==> config.mk <==
export PLATFORM = ihp-sg13g2
export DESIGN_NAME = iq_mixer
export DESIGN_NICKNAME = d
export VERILOG_FILES = /design/src/rtl/iq_mixer.sv
export SDC_FILE = /design/constraint.sdc
export NUM_CORES = 1
export LEC_CHECK = 0
export ABC_AREA = 1
export BUFFER_PORTS_ARGS = -buffer_cell sg13g2_buf_4
export CELL_PAD_IN_SITES_DETAIL_PLACEMENT = 1
export CELL_PAD_IN_SITES_GLOBAL_PLACEMENT = 2
export CORE_MARGIN = 24
export CORE_UTILIZATION = 39
export DETAILED_ROUTE_END_ITERATION = 6
export GPL_TIMING_DRIVEN = 0
export PLACE_DENSITY_LB_ADDON = 0.25
export RECOVER_POWER = 25
export SLEW_MARGIN = 30
export SYNTH_ARGS = -nofsm -noshare
export SYNTH_HDL_FRONTEND = slang
export SYNTH_SLANG_ARGS = --single-unit
==> constraint.sdc <==
create_clock -name clk -period 3.15 [get_ports clk]
set_input_delay 0.315 -clock clk [delete_from_list [all_inputs] [get_ports clk]]
set_output_delay 0.315 -clock clk [all_outputs]
set_load 0.02 [all_outputs]
==> src/rtl/iq_mixer.sv <==
// Quadrature mixer: ADC sample -> DC removal -> x sin/cos -> gain, round, sat.
// Four register stages, one sample per clock, valid strobe follows the data.
module iq_mixer #(
  parameter int ADC_W         = 8,
  parameter int NCO_W         = 10,
  parameter int COEF_W        = 8,
  parameter int OUT_W         = 16,
  parameter int DC_SHIFT      = 10,
  parameter int OFFSET_BINARY = 1
) (
  input  logic                     clk,
  input  logic                     reset,
  input  logic [ADC_W-1:0]         adc_data,
  input  logic                     adc_valid,
  input  logic [NCO_W-1:0]         fsin,
  input  logic [NCO_W-1:0]         fcos,
  input  logic                     dc_en,
  input  logic [3:0]               gain,
  output logic signed [OUT_W-1:0]  sin_o,
  output logic signed [OUT_W-1:0]  cos_o,
  output logic                     out_valid,
  output logic signed [ADC_W:0]    dc_est
);

  localparam int PW = ADC_W + 1 + COEF_W;
  localparam int VW = PW + 16;
  localparam int AW = ADC_W + DC_SHIFT + 1;
  localparam int R  = (PW > OUT_W) ? PW - OUT_W : 0;

  localparam logic [VW-1:0] ONE = {{(VW-1){1'b0}}, 1'b1};
  localparam logic [VW-1:0] RND = (ONE << R) >> 1;
  localparam logic signed [VW-1:0] MAXV =
    {{(VW-OUT_W+1){1'b0}}, {(OUT_W-1){1'b1}}};
  localparam logic signed [VW-1:0] MINV =
    {{(VW-OUT_W+1){1'b1}}, {(OUT_W-1){1'b0}}};

  // S1 state
  logic                     v1, en1;
  logic signed [ADC_W-1:0]  d1;
  logic signed [COEF_W-1:0] s1, c1;

  // S2 state
  logic                     v2;
  logic signed [ADC_W:0]    x2;
  logic signed [COEF_W-1:0] s2, c2;
  logic signed [AW-1:0]     acc;

  // S3 state
  logic                     v3;
  logic signed [PW-1:0]     pq, pi;

  // Offset binary to two's complement is a flip of the MSB
  logic [ADC_W-1:0] d1_n;
  assign d1_n = adc_data
    ^ {(OFFSET_BINARY != 0), {(ADC_W-1){1'b0}}};

  logic signed [AW-1:0] acc_sh;
  assign acc_sh = acc >>> DC_SHIFT;
  assign dc_est = acc_sh[ADC_W:0];

  logic signed [ADC_W:0] d1x, diff;
  assign d1x  = {d1[ADC_W-1], d1};
  assign diff = d1x - dc_est;

  logic signed [AW-1:0] diff_x;
  assign diff_x = {{DC_SHIFT{diff[ADC_W]}}, diff};

  function automatic logic signed [OUT_W-1:0] scale(
    input logic signed [PW-1:0] p,
    input logic [3:0]           g
  );
    logic signed [VW-1:0] v;
    v = VW'(p) <<< g;
    v = (v + $signed(RND)) >>> R;
    if (v > MAXV)
      v = MAXV;
    else if (v < MINV)
      v = MINV;
    return v[OUT_W-1:0];
  endfunction

  always_ff @(posedge clk or posedge reset) begin
    if (reset) begin
      v1 <= 1'b0;
      en1 <= 1'b0;
      d1 <= '0;
      s1 <= '0;
      c1 <= '0;
    end else begin
      v1 <= adc_valid;
      if (adc_valid) begin
        en1 <= dc_en;
        d1  <= d1_n;
        s1  <= fsin[NCO_W-1 -: COEF_W];
        c1  <= fcos[NCO_W-1 -: COEF_W];
      end
    end
  end

  // Subtraction uses the estimate from before this edge's update
  always_ff @(posedge clk or posedge reset) begin
    if (reset) begin
      v2 <= 1'b0;
      x2 <= '0;
      s2 <= '0;
      c2 <= '0;
      acc <= '0;
    end else begin
      v2 <= v1;
      if (v1) begin
        x2 <= en1 ? diff : d1x;
        s2 <= s1;
        c2 <= c1;
        if (en1)
          acc <= acc + diff_x;
      end
    end
  end

  always_ff @(posedge clk or posedge reset) begin
    if (reset) begin
      v3 <= 1'b0;
      pq <= '0;
      pi <= '0;
    end else begin
      v3 <= v2;
      if (v2) begin
        pq <= x2 * s2;
        pi <= x2 * c2;
      end
    end
  end

  always_ff @(posedge clk or posedge reset) begin
    if (reset) begin
      out_valid <= 1'b0;
      sin_o <= '0;
      cos_o <= '0;
    end else begin
      out_valid <= v3;
      if (v3) begin
        sin_o <= scale(pq, gain);
        cos_o <= scale(pi, gain);
      end
    end
  end

endmodule

Word-level counts from Yosys, hierarchy flattened
Index checks and enable logic that the tools add are counted.
{"block": "word_totals", "ff_bits": 139, "input_bits": 36, "output_inout_bits": 42, "word_cells": 35}
{"block": "classes", "add_sub_neg": 4, "n_mul": 2, "magnitude_cmp": 4, "shifts": 2, "n_mux": 5, "bitwise": 1, "n_reduce_logical": 1}
{"cell": "$add 33x2->33 const B", "n": 2}
{"cell": "$sshl 17x4->33", "n": 2}
{"cell": "$gt 32x16->1 const B", "n": 2}
{"cell": "$lt 32x16->1 const B", "n": 2}
{"cell": "$mux 16", "n": 4}
{"cell": "$mul 9x8->17", "n": 2}
{"cell": "$add 19x9->19", "n": 1}
{"cell": "$mux 9", "n": 1}
{"cell": "$sub 8x9->9", "n": 1}
{"cell": "$reduce_and 2->1", "n": 1}
{"cell": "$not 1->1", "n": 1}

Depth between registers and ports, before layout
Gate-level depths: netlist (run 1).
{"block": "logic_depth", "word_depth": 5, "depth_mapped": 33, "depth_no_buf": 32}

Least setup slack after synthesis (run 1)
No wires, ideal clock.
{"block": "synth_timing", "path_kind": "input to register", "from": "input port gain[0]", "to": "register cos_o[10]", "t_arrival_ns": 2.322, "slack_ns": 0.697, "cell_stages": 31, "path_buffers": 3, "path_cell_list": "buf_16 o21ai_1 nand2_2 nor3_1 inv_2 nor2_2 inv_2 nor2_2 and2_2 nand2_2 nor2_1 inv_2 nor2_2 nand2_2 nor2_2 nand2_2 nor2_1 inv_1 nor2_2 inv_2 nor2_2 inv_2 nor2b_2 nand2_2 nor2_1 nor2_1 nand2_1 buf_4 buf_8 nand3_1 a22oi_1"}
{"block": "synth_via", "elab_chain_cells": 5}
{"item": "start, declared", "line": "18", "text": "input logic [3:0] gain,"}
{"item": "$sshl 17x4->33 *", "line": "73", "text": "v = VW'(p) <<< g;"}
{"item": "$add 33x2->33 *", "line": "74", "text": "v = (v + $signed(RND)) >>> R;"}
{"item": "$lt 32x16->1", "line": "77", "text": "else if (v < MINV)"}
{"item": "$mux 16", "line": "77"}
{"item": "$mux 16 *", "line": "75", "text": "if (v > MAXV)"}
{"item": "end signal, assigned", "line": "143", "text": "cos_o <= scale(pi, gain);"}
{"item": "end, declared", "line": "20", "text": "output logic signed [OUT_W-1:0] cos_o,"}
Mark *: on every way between the ends. The rest lies on a longest branch, timed or not.
A chain may end at the register's enable or synchronous reset.

Final worst setup path (run 1)
{"block": "layout_timing", "from": "input port gain[0]", "to": "register sin_o[14]"}
{"block": "layout_via", "elab_chain_cells": 5}
{"item": "$sshl 17x4->33 *", "line": "73"}
{"item": "$add 33x2->33 *", "line": "74"}
{"item": "$lt 32x16->1", "line": "77"}
{"item": "$mux 16", "line": "77"}
{"item": "$mux 16 *", "line": "75"}
{"item": "end signal, assigned", "line": "142", "text": "sin_o <= scale(pq, gain);"}
{"item": "end, declared", "line": "19", "text": "output logic signed [OUT_W-1:0] sin_o,"}
Marked as above.

==> run summary, run 1 <==
Latest clock arrival within the worst-skew pair -> 0.39 ns
Layout area overhead -> 15.5%
Fin. max-slew vios -> 0
Input/output buffers -> 69
Hold Path Origin -> adc_data[7]
Crit path max-delay family -> buffers and inverters
Tap Cells -> 0
Post-synthesis sequential area ratio -> 0.263
Initial DRC Count -> 664
TritonCTS Sinks -> 139
Height of the die -> 305 um
CP Max Fanout -> 8
Max-fanout violation count -> 1
Synthesis-stage register bit count -> 139
Post-synthesis cell area -> 0.0259 mm^2
FF/Latch Area -> 0.00681 mm^2
Detailed Routing Iterations Pass 1 -> 4
Yosys cell types -> 34
Max incr delay on CP -> 0.15 ns
Period utilization -> 0.946
FF-to-FF End -> pq[15]
Post-DR vias/cell -> 5.87
Tightest Pin Transition -> 0.304 ns
Ys Warns -> 1
H-tree depth -> 5
Num rows -> 67
R2R cell count -> 25
Mapped Nets -> 2165
R2r setup slk -> 0.23 ns
CTS buffer count -> 49
Max-Slew Margin vs Limit -> 0.879
Avg Synthesized Cell Area -> 12.1 um^2
Initial antenna violation count -> 0
Ys flop type -> dfrbpq_1
Peak Freq -> 335 MHz
HPWL Detailed -> 51.5 mm
Critical path class -> input port to flop
Fin area -> 0.0299 mm^2
Die Span X -> 305 um
I/O pins -> 78
Total number of vias -> 14200
Most frequent cell on the critical path -> buf_1
Largest family of logic cells by synthesized area -> simple AND/OR/NAND/NOR gates
Commonest non-fill, non-tap cell in the layout -> nand2_1
Fin Clk Skew -> 0.0116 ns
Worst Path Buf+Inv -> 19
Hold Crit Depth -> 2
Number of remaining DRC errors -> 0
Worst hold path type -> input port to flop
Gr usage total -> 0.0876
Core area -> 0.0652 mm^2
Die area -> 0.0933 mm^2
Tmin final -> 2.98 ns
Mux share of post-synthesis cell area -> 0.0246
Simple-gate area share of the yosys netlist -> 0.279
CP Data Required Time -> 3.41 ns
Post-synthesis cell count -> 2129
Initial Utilization -> 0.397
Critical R2R Launch -> x2[2]
Antenna diodes -> 0
Compound-Gate Fraction of Synth Area -> 0.150
Endpoint class of the critical path -> flop
Fill cells -> 4890
Xor/xnor share of the synthesized area -> 0.172
Critical Path Start Type -> input port
Clock root buffer -> buf_8
Reported max-cap violation count -> 0
Hold Path Sink -> d1[7]
CP Depth -> 33
Clk buf depth -> 3
Failing checks -> fanout limit
Final GP Congestion -> 0.497
Area of the multi-input gates -> 0.0162 mm^2
Pin count of the biggest net entering global routing -> 17
CTS tree -> done
Final #Nets -> 2446
Crit-path slowest cell -> nand3_1
Commonest cells after routing, fill and taps aside -> 370 x nand2_1, 233 x xnor2_1, 216 x inv_1
Vias in the first global route -> 14600
Detailed Route WL -> 62.6 mm
Final setup fails -> 0
CTS clk-pin slew, worst paths -> 0.03 ns
WP data arrival -> 3.24 ns
Total gr overflow -> 0
First-pass GRT wire length -> 96.9 mm
Share of post-route cells with drive strength above 1 -> 0.133
Status -> complete, but fails checks
WL/cell -> 25.9 um
Final hold violations -> 0
Final antenna-violating net count -> 0
RSZ-0062 raised after global routing -> true
Placed cell area -> 0.0277 mm^2
[logic make-up after synthesis]
group	Yosys count
DFF	139
muxes	35
and+or+nand+nor	885
AOI/OAI and AO/OA	409
xor gates and xnor gates	307
buffers and inverters	354
[cell usage after synthesis (34+ instances only)]
cell type | n | area, um^2
xor2_1 | 74 | 1070
nand3_1 | 86 | 780
nand2b_1 | 58 | 526
dfrbpq_1 | 139 | 6810
nand2_2 | 56 | 610
mux2_1 | 35 | 635
nor2_1 | 197 | 1430
xnor2_1 | 233 | 3380
a21oi_1 | 157 | 1420
o21ai_1 | 191 | 1730
a22oi_1 | 35 | 380
nor2b_1 | 34 | 308
buf_1 | 68 | 494
nand2_1 | 372 | 2700
inv_1 | 206 | 1120
[through the flow]
stage / setup TNS [ns] / setup WS, ns / std cells / hold WS (ns) / util
after floorplan: 0 / 0.255 / 2129 / 0.191 / -
after global placement: -108.08 / -0.894 / 2198 / 0.198 / 0.412
after detailed placement: -21.03 / -0.753 / 2308 / 0.198 / 0.424
after CTS: 0 / 0.00176 / 2369 / 0.0638 / 0.449
after global routing: -0.293 / -0.0771 / 2419 / 0.0588 / 0.458
final: 0 / 0.169 / 2419 / 0.0943 / 0.458
[registers in the layout (all words and copies together) (netlist names)]
register	count
acc	19
pi	17
pq	17
cos_o	16
sin_o	16
x2	9
c1	8
c2	8
d1	8
s1	8
s2	8
en1	1
out_valid	1
v1	1
v2	1
v3	1
[per-layer routing]
layer | global-route usage | routed length, um
Metal3 | 0.126 | 24500
Metal5 | 0 | 3
Metal4 | 0.00205 | 1750
Metal2 | 0.234 | 36400
[worst max path at each step]
stage	from	endpoint
floorplan	reset	acc[0]
detailed placement	gain[0]	sin_o[4]
global route	gain[0]	sin_o[14]
global placement	reset	cos_o[1]
finish	gain[0]	sin_o[14]
CTS	x2[2]	pi[15]
[cell type report]
cell class	count	share of cell area
Multi-Input combinational cell	1636	0.544
Inverter	225	0.0426
Timing Repair Buffer	230	0.0788
Buffer	129	0.0540
Clock buffer	49	0.0504
Clock inverter	11	0.00200
Sequential cell	139	0.228
[timing repair]
action	4_1_cts	5_1_grt
hold buffers	1	0
setup buffers	0	50
resized for setup	13	59
setup endpoints to repair	39	35
endpoints found under the hold margin	1	0
pin swaps	0	52
Power of run 1 is not shown: default switching activity piles up to over one toggle a cycle in this logic, so the estimate is an artifact.
==> run 2: changes to the inputs <==
--- a/config.mk
+++ b/config.mk
@@ -6,10 +6,10 @@
 export NUM_CORES = 1
 export LEC_CHECK = 0
 export ABC_AREA = 1
-export BUFFER_PORTS_ARGS = -buffer_cell sg13g2_buf_4
+export BUFFER_PORTS_ARGS = -buffer_cell sg13g2_buf_2
 export CELL_PAD_IN_SITES_DETAIL_PLACEMENT = 1
 export CELL_PAD_IN_SITES_GLOBAL_PLACEMENT = 2
-export CORE_MARGIN = 24
+export CORE_MARGIN = 22
 export CORE_UTILIZATION = 39
 export DETAILED_ROUTE_END_ITERATION = 6
 export GPL_TIMING_DRIVEN = 0
==> run summary, run 2 (synthesis results as in run 1) <==
Final GP Congestion -> 0.494
Detailed Route WL -> 61.4 mm
Tightest Pin Transition -> 0.313 ns
First-pass GRT wire length -> 94.9 mm
HPWL Detailed -> 50.8 mm
H-tree depth -> 5
Clk buf depth -> 3
Area of the multi-input gates -> 0.0163 mm^2
Max-Slew Margin vs Limit -> 0.875
FF/Latch Area -> 0.00681 mm^2
Crit path max-delay family -> buffers and inverters
WP data arrival -> 3.16 ns
Fin. max-slew vios -> 0
Most frequent cell on the critical path -> buf_2
Initial DRC Count -> 540
Antenna diodes -> 0
Die area -> 0.0909 mm^2
Tap Cells -> 0
Critical path class -> input port to flop
Final antenna-violating net count -> 0
R2r setup slk -> 0.27 ns
Pin count of the biggest net entering global routing -> 17
Height of the die -> 301 um
Clock root buffer -> buf_8
CTS buffer count -> 49
Max-fanout violation count -> 1
Initial Utilization -> 0.397
Final setup fails -> 0
CP Max Fanout -> 8
Max incr delay on CP -> 0.19 ns
Final Core Density -> 0.455
Status -> complete, but fails checks
Commonest non-fill, non-tap cell in the layout -> nand2_1
Hold Path Sink -> d1[7]
Max reg flops -> 19
Critical Path Start Type -> input port
Post-DR vias/cell -> 5.81
I/O pins -> 78
Vias in the first global route -> 14600
Period utilization -> 0.923
Initial antenna violation count -> 0
Failing checks -> fanout limit
Critical R2R Launch -> x2[3]
Total gr overflow -> 0
TritonCTS Sinks -> 139
CP Data Required Time -> 3.41 ns
Peak Freq -> 344 MHz
Input/output buffers -> 69
CTS tree -> done
Biggest regs -> acc: 19 flops, pi: 17 flops, pq: 17 flops
Fin Clk Skew -> 0.0107 ns
Share of post-route cells with drive strength above 1 -> 0.135
CTS clk-pin slew, worst paths -> 0.02 ns
Detailed Routing Iterations Pass 1 -> 4
Worst Path Buf+Inv -> 14
Reported max-cap violation count -> 0
Endpoint class of the critical path -> flop
Fill cells -> 4921
Crit-path slowest cell -> and4_1
Tmin final -> 2.91 ns
Worst hold path type -> input port to flop
Reg with most FFs -> acc
Hold Path Origin -> adc_data[7]
Final #Nets -> 2449
FF-to-FF End -> pq[16]
WL/cell -> 25.3 um
Gr usage total -> 0.0889
Hold Crit Depth -> 2
Number of remaining DRC errors -> 0
Num rows -> 67
Latest clock arrival within the worst-skew pair -> 0.39 ns
Commonest cells after routing, fill and taps aside -> 362 x nand2_1, 233 x xnor2_1, 216 x inv_1
R2R cell count -> 25
Die Span X -> 301 um
Total number of vias -> 14100
Core area -> 0.0652 mm^2
Final hold violations -> 0
Layout area overhead -> 14.5%
## run 2: worst max path at each step
| stage | end | startpoint | cells past startpoint |
|---|---|---|---|
| after global placement | pq[14] | reset | 2 |
| final | sin_o[12] | gain[0] | 29 |
| after floorplan | acc[0] | reset | 1 |
| after detailed placement | sin_o[12] | gain[0] | 29 |
| after CTS | pq[16] | x2[1] | 25 |
| after global routing | pq[15] | x2[5] | 24 |
## run 2: layer usage
| layer | up-vias | global-route usage | wire [um] |
|---|---|---|---|
| Metal3 | 235 | 0.128 | 23900 |
| Metal2 | 6389 | 0.236 | 35100 |
| Metal1 | 7453 | - | - |
| Metal5 | - | 0 | 0 |
| Metal4 | 0 | 0.00348 | 2390 |
## run 2: per-stage QoR
stage                     worst slack (ns)  cells  hold WS (ns)  cell area [um^2]  setup TNS, ns
final                                0.241   2422        0.0821             29600              0
after CTS                           0.0100   2368       0.00509             28900              0
after detailed placement            -0.812   2308         0.203             27300         -21.82
after floorplan                      0.255   2129         0.191             25900              0
after global placement              -0.907   2198         0.197             26500        -117.71
after global routing               -0.0326   2422        0.0490             29600         -0.117
## run 2: what timing repair did
action / CTS / global route
resized for setup: 14 / 79
endpoints found under the hold margin: 0 / 1
pin swaps: 0 / 78
setup buffers: 0 / 53
endpoints found under the setup margin: 38 / 38
cloned: 0 / 0
hold buffers: 0 / 1
## run 2: area by class of cell
cell class / instances / share of cell area
inverters: 225 / 0.0429
flip-flops and latches: 139 / 0.230
plain buffers: 129 / 0.0547
repair buffers: 233 / 0.0701
clock buffers: 49 / 0.0508
multi-input cells: 1636 / 0.549
clock inverters: 11 / 0.00202
Power of run 2 is left out for the same reason.
==> run 3: changes to the inputs <==
--- a/config.mk
+++ b/config.mk
@@ -7,13 +7,14 @@
 export LEC_CHECK = 0
 export ABC_AREA = 1
 export BUFFER_PORTS_ARGS = -buffer_cell sg13g2_buf_2
+export CAP_MARGIN = 0
 export CELL_PAD_IN_SITES_DETAIL_PLACEMENT = 1
 export CELL_PAD_IN_SITES_GLOBAL_PLACEMENT = 2
 export CORE_MARGIN = 22
 export CORE_UTILIZATION = 39
 export DETAILED_ROUTE_END_ITERATION = 6
 export GPL_TIMING_DRIVEN = 0
-export PLACE_DENSITY_LB_ADDON = 0.25
+export PLACE_DENSITY = 0.86
 export RECOVER_POWER = 25
 export SLEW_MARGIN = 30
 export SYNTH_ARGS = -nofsm -noshare
==> run summary, run 3 (synthesis results as in run 1) <==
Detailed Routing Iterations Pass 1 -> 5
Metal2 WL -> 34.7 mm
Critical Path Start Type -> flop
Share of post-route cells with drive strength above 1 -> 0.135
Status -> complete, but fails checks
Max reg flops -> 19
Hold Crit Depth -> 1
Commonest non-fill, non-tap cell in the layout -> nand2_1
Initial Utilization -> 0.397
Worst hold path type -> input port to flop
Max-fanout violation count -> 1
Final GP Congestion -> 0.497
Gr usage total -> 0.0884
Reg with most FFs -> acc
Final #Nets -> 2435
WL/cell -> 25.4 um
Biggest regs -> acc: 19 flops, pi: 17 flops, pq: 17 flops
Endpoint class of the critical path -> flop
Period utilization -> 0.936
Wire length on Metal3 -> 23.6 mm
Final antenna-violating net count -> 0
Latest clock arrival within the worst-skew pair -> 0.38 ns
Metal4 routed WL -> 2.67 mm
TritonCTS Sinks -> 139
CTS clk-pin slew, worst paths -> 0.03 ns
Post-DR vias/cell -> 5.86
Number of remaining DRC errors -> 0
H-tree depth -> 5
Die area -> 0.0909 mm^2
Final setup fails -> 0
Total gr overflow -> 0
Fin Clk Skew -> 0.00998 ns
Tap Cells -> 0
Initial DRC Count -> 569
Fin. max-slew vios -> 0
Peak Freq -> 339 MHz
Input/output buffers -> 69
Reported max-cap violation count -> 0
Initial antenna violation count -> 0
Clock root buffer -> buf_8
Antenna diodes -> 0
WP data arrival -> 3.20 ns
Die Span X -> 301 um
CTS buffer count -> 49
Tmin final -> 2.95 ns
Final hold violations -> 0
Fin area -> 0.0294 mm^2
Height of the die -> 301 um
CTS tree -> done
Num rows -> 67
CP Max Fanout -> 8
Core area -> 0.0652 mm^2
Pin count of the biggest net entering global routing -> 17
First-pass GRT wire length -> 94.9 mm
HPWL Detailed -> 50.5 mm
I/O pins -> 78
Detailed Route WL -> 61.1 mm
Clk buf depth -> 3
Commonest cells after routing, fill and taps aside -> 368 x nand2_1, 233 x xnor2_1, 216 x inv_1
Tightest Pin Transition -> 0.311 ns
R2R cell count -> 24
Placed cell area -> 0.0273 mm^2
Critical path class -> flop to flop
Vias in the first global route -> 14600
Failing checks -> fanout limit
CP Data Required Time -> 3.40 ns
Max-Slew Margin vs Limit -> 0.876
Layout area overhead -> 13.7%
Total number of vias -> 14100
-- run 3: cell type report --
class / count / area, um^2
Buffer: 129 / 1600
Clock buffer: 49 / 1500
Clock inverter: 11 / 59.9
Fill cell: 4966 / 35800
Inverter: 225 / 1270
Multi-Input combinational cell: 1636 / 16200
Sequential cell: 139 / 6810
Timing Repair Buffer: 219 / 1900
-- run 3: critical path: stages, from the launching register on --
cell	delay, ns
dfrbpq_1	0.18
buf_8	0.08
buf_8	0.09
buf_4	0.09
nor2_1	0.11
xnor2_1	0.19
a21oi_1	0.20
xnor2_1	0.14
xor2_1	0.16
xor2_1	0.16
xor2_1	0.16
xor2_1	0.17
xnor2_1	0.13
buf_1	0.10
nand2_1	0.07
nand2_1	0.05
inv_1	0.06
nand3_1	0.07
nand3_1	0.11
buf_1	0.09
nand2_1	0.05
inv_1	0.04
a21oi_1	0.08
xnor2_1	0.15
a21oi_1	0.09
-- run 3: through the flow --
stage                     std cells  utilization  worst slack (ns)  TNS, ns  hold slack (ns)
after global placement         2198        0.406            -0.833  -105.00            0.202
after CTS                      2366        0.443           0.00464        0           0.0106
after detailed placement       2306        0.418            -0.731   -19.55            0.206
final                          2408        0.451             0.200        0           0.0484
after global routing           2408        0.451           -0.0646   -0.287           0.0132
after floorplan                2129            -             0.255        0            0.191
-- run 3: final timing paths --
path                           start        end  slack (ns)
hold / removal             adc_valid         v1        0.05
setup reg to reg               x2[2]     pq[13]        0.20
min in group asynchronous      reset      c2[7]        0.48
max in group asynchronous      reset      d1[4]        1.82
setup / recovery               x2[2]     pq[13]        0.20
hold reg to reg                   v3  out_valid        0.22
-- run 3: routing by layer --
metal,vias up,global-route usage,part of all wire
Metal5,-,0,0.0010
Metal4,4,0.00176,0.044
Metal3,284,0.126,0.39
Metal2,6397,0.238,0.57
Metal1,7429,-,-
-- run 3: timing repair --
action / 4_1_cts / 5_1_grt
endpoints found under the setup margin: 38 / 37
hold buffers: 0 / 0
setup buffers: 0 / 42
pin swaps: 0 / 61
resized for setup: 13 / 57
endpoints found under the hold margin: 0 / 0
Power of run 3 is left out for the same reason.
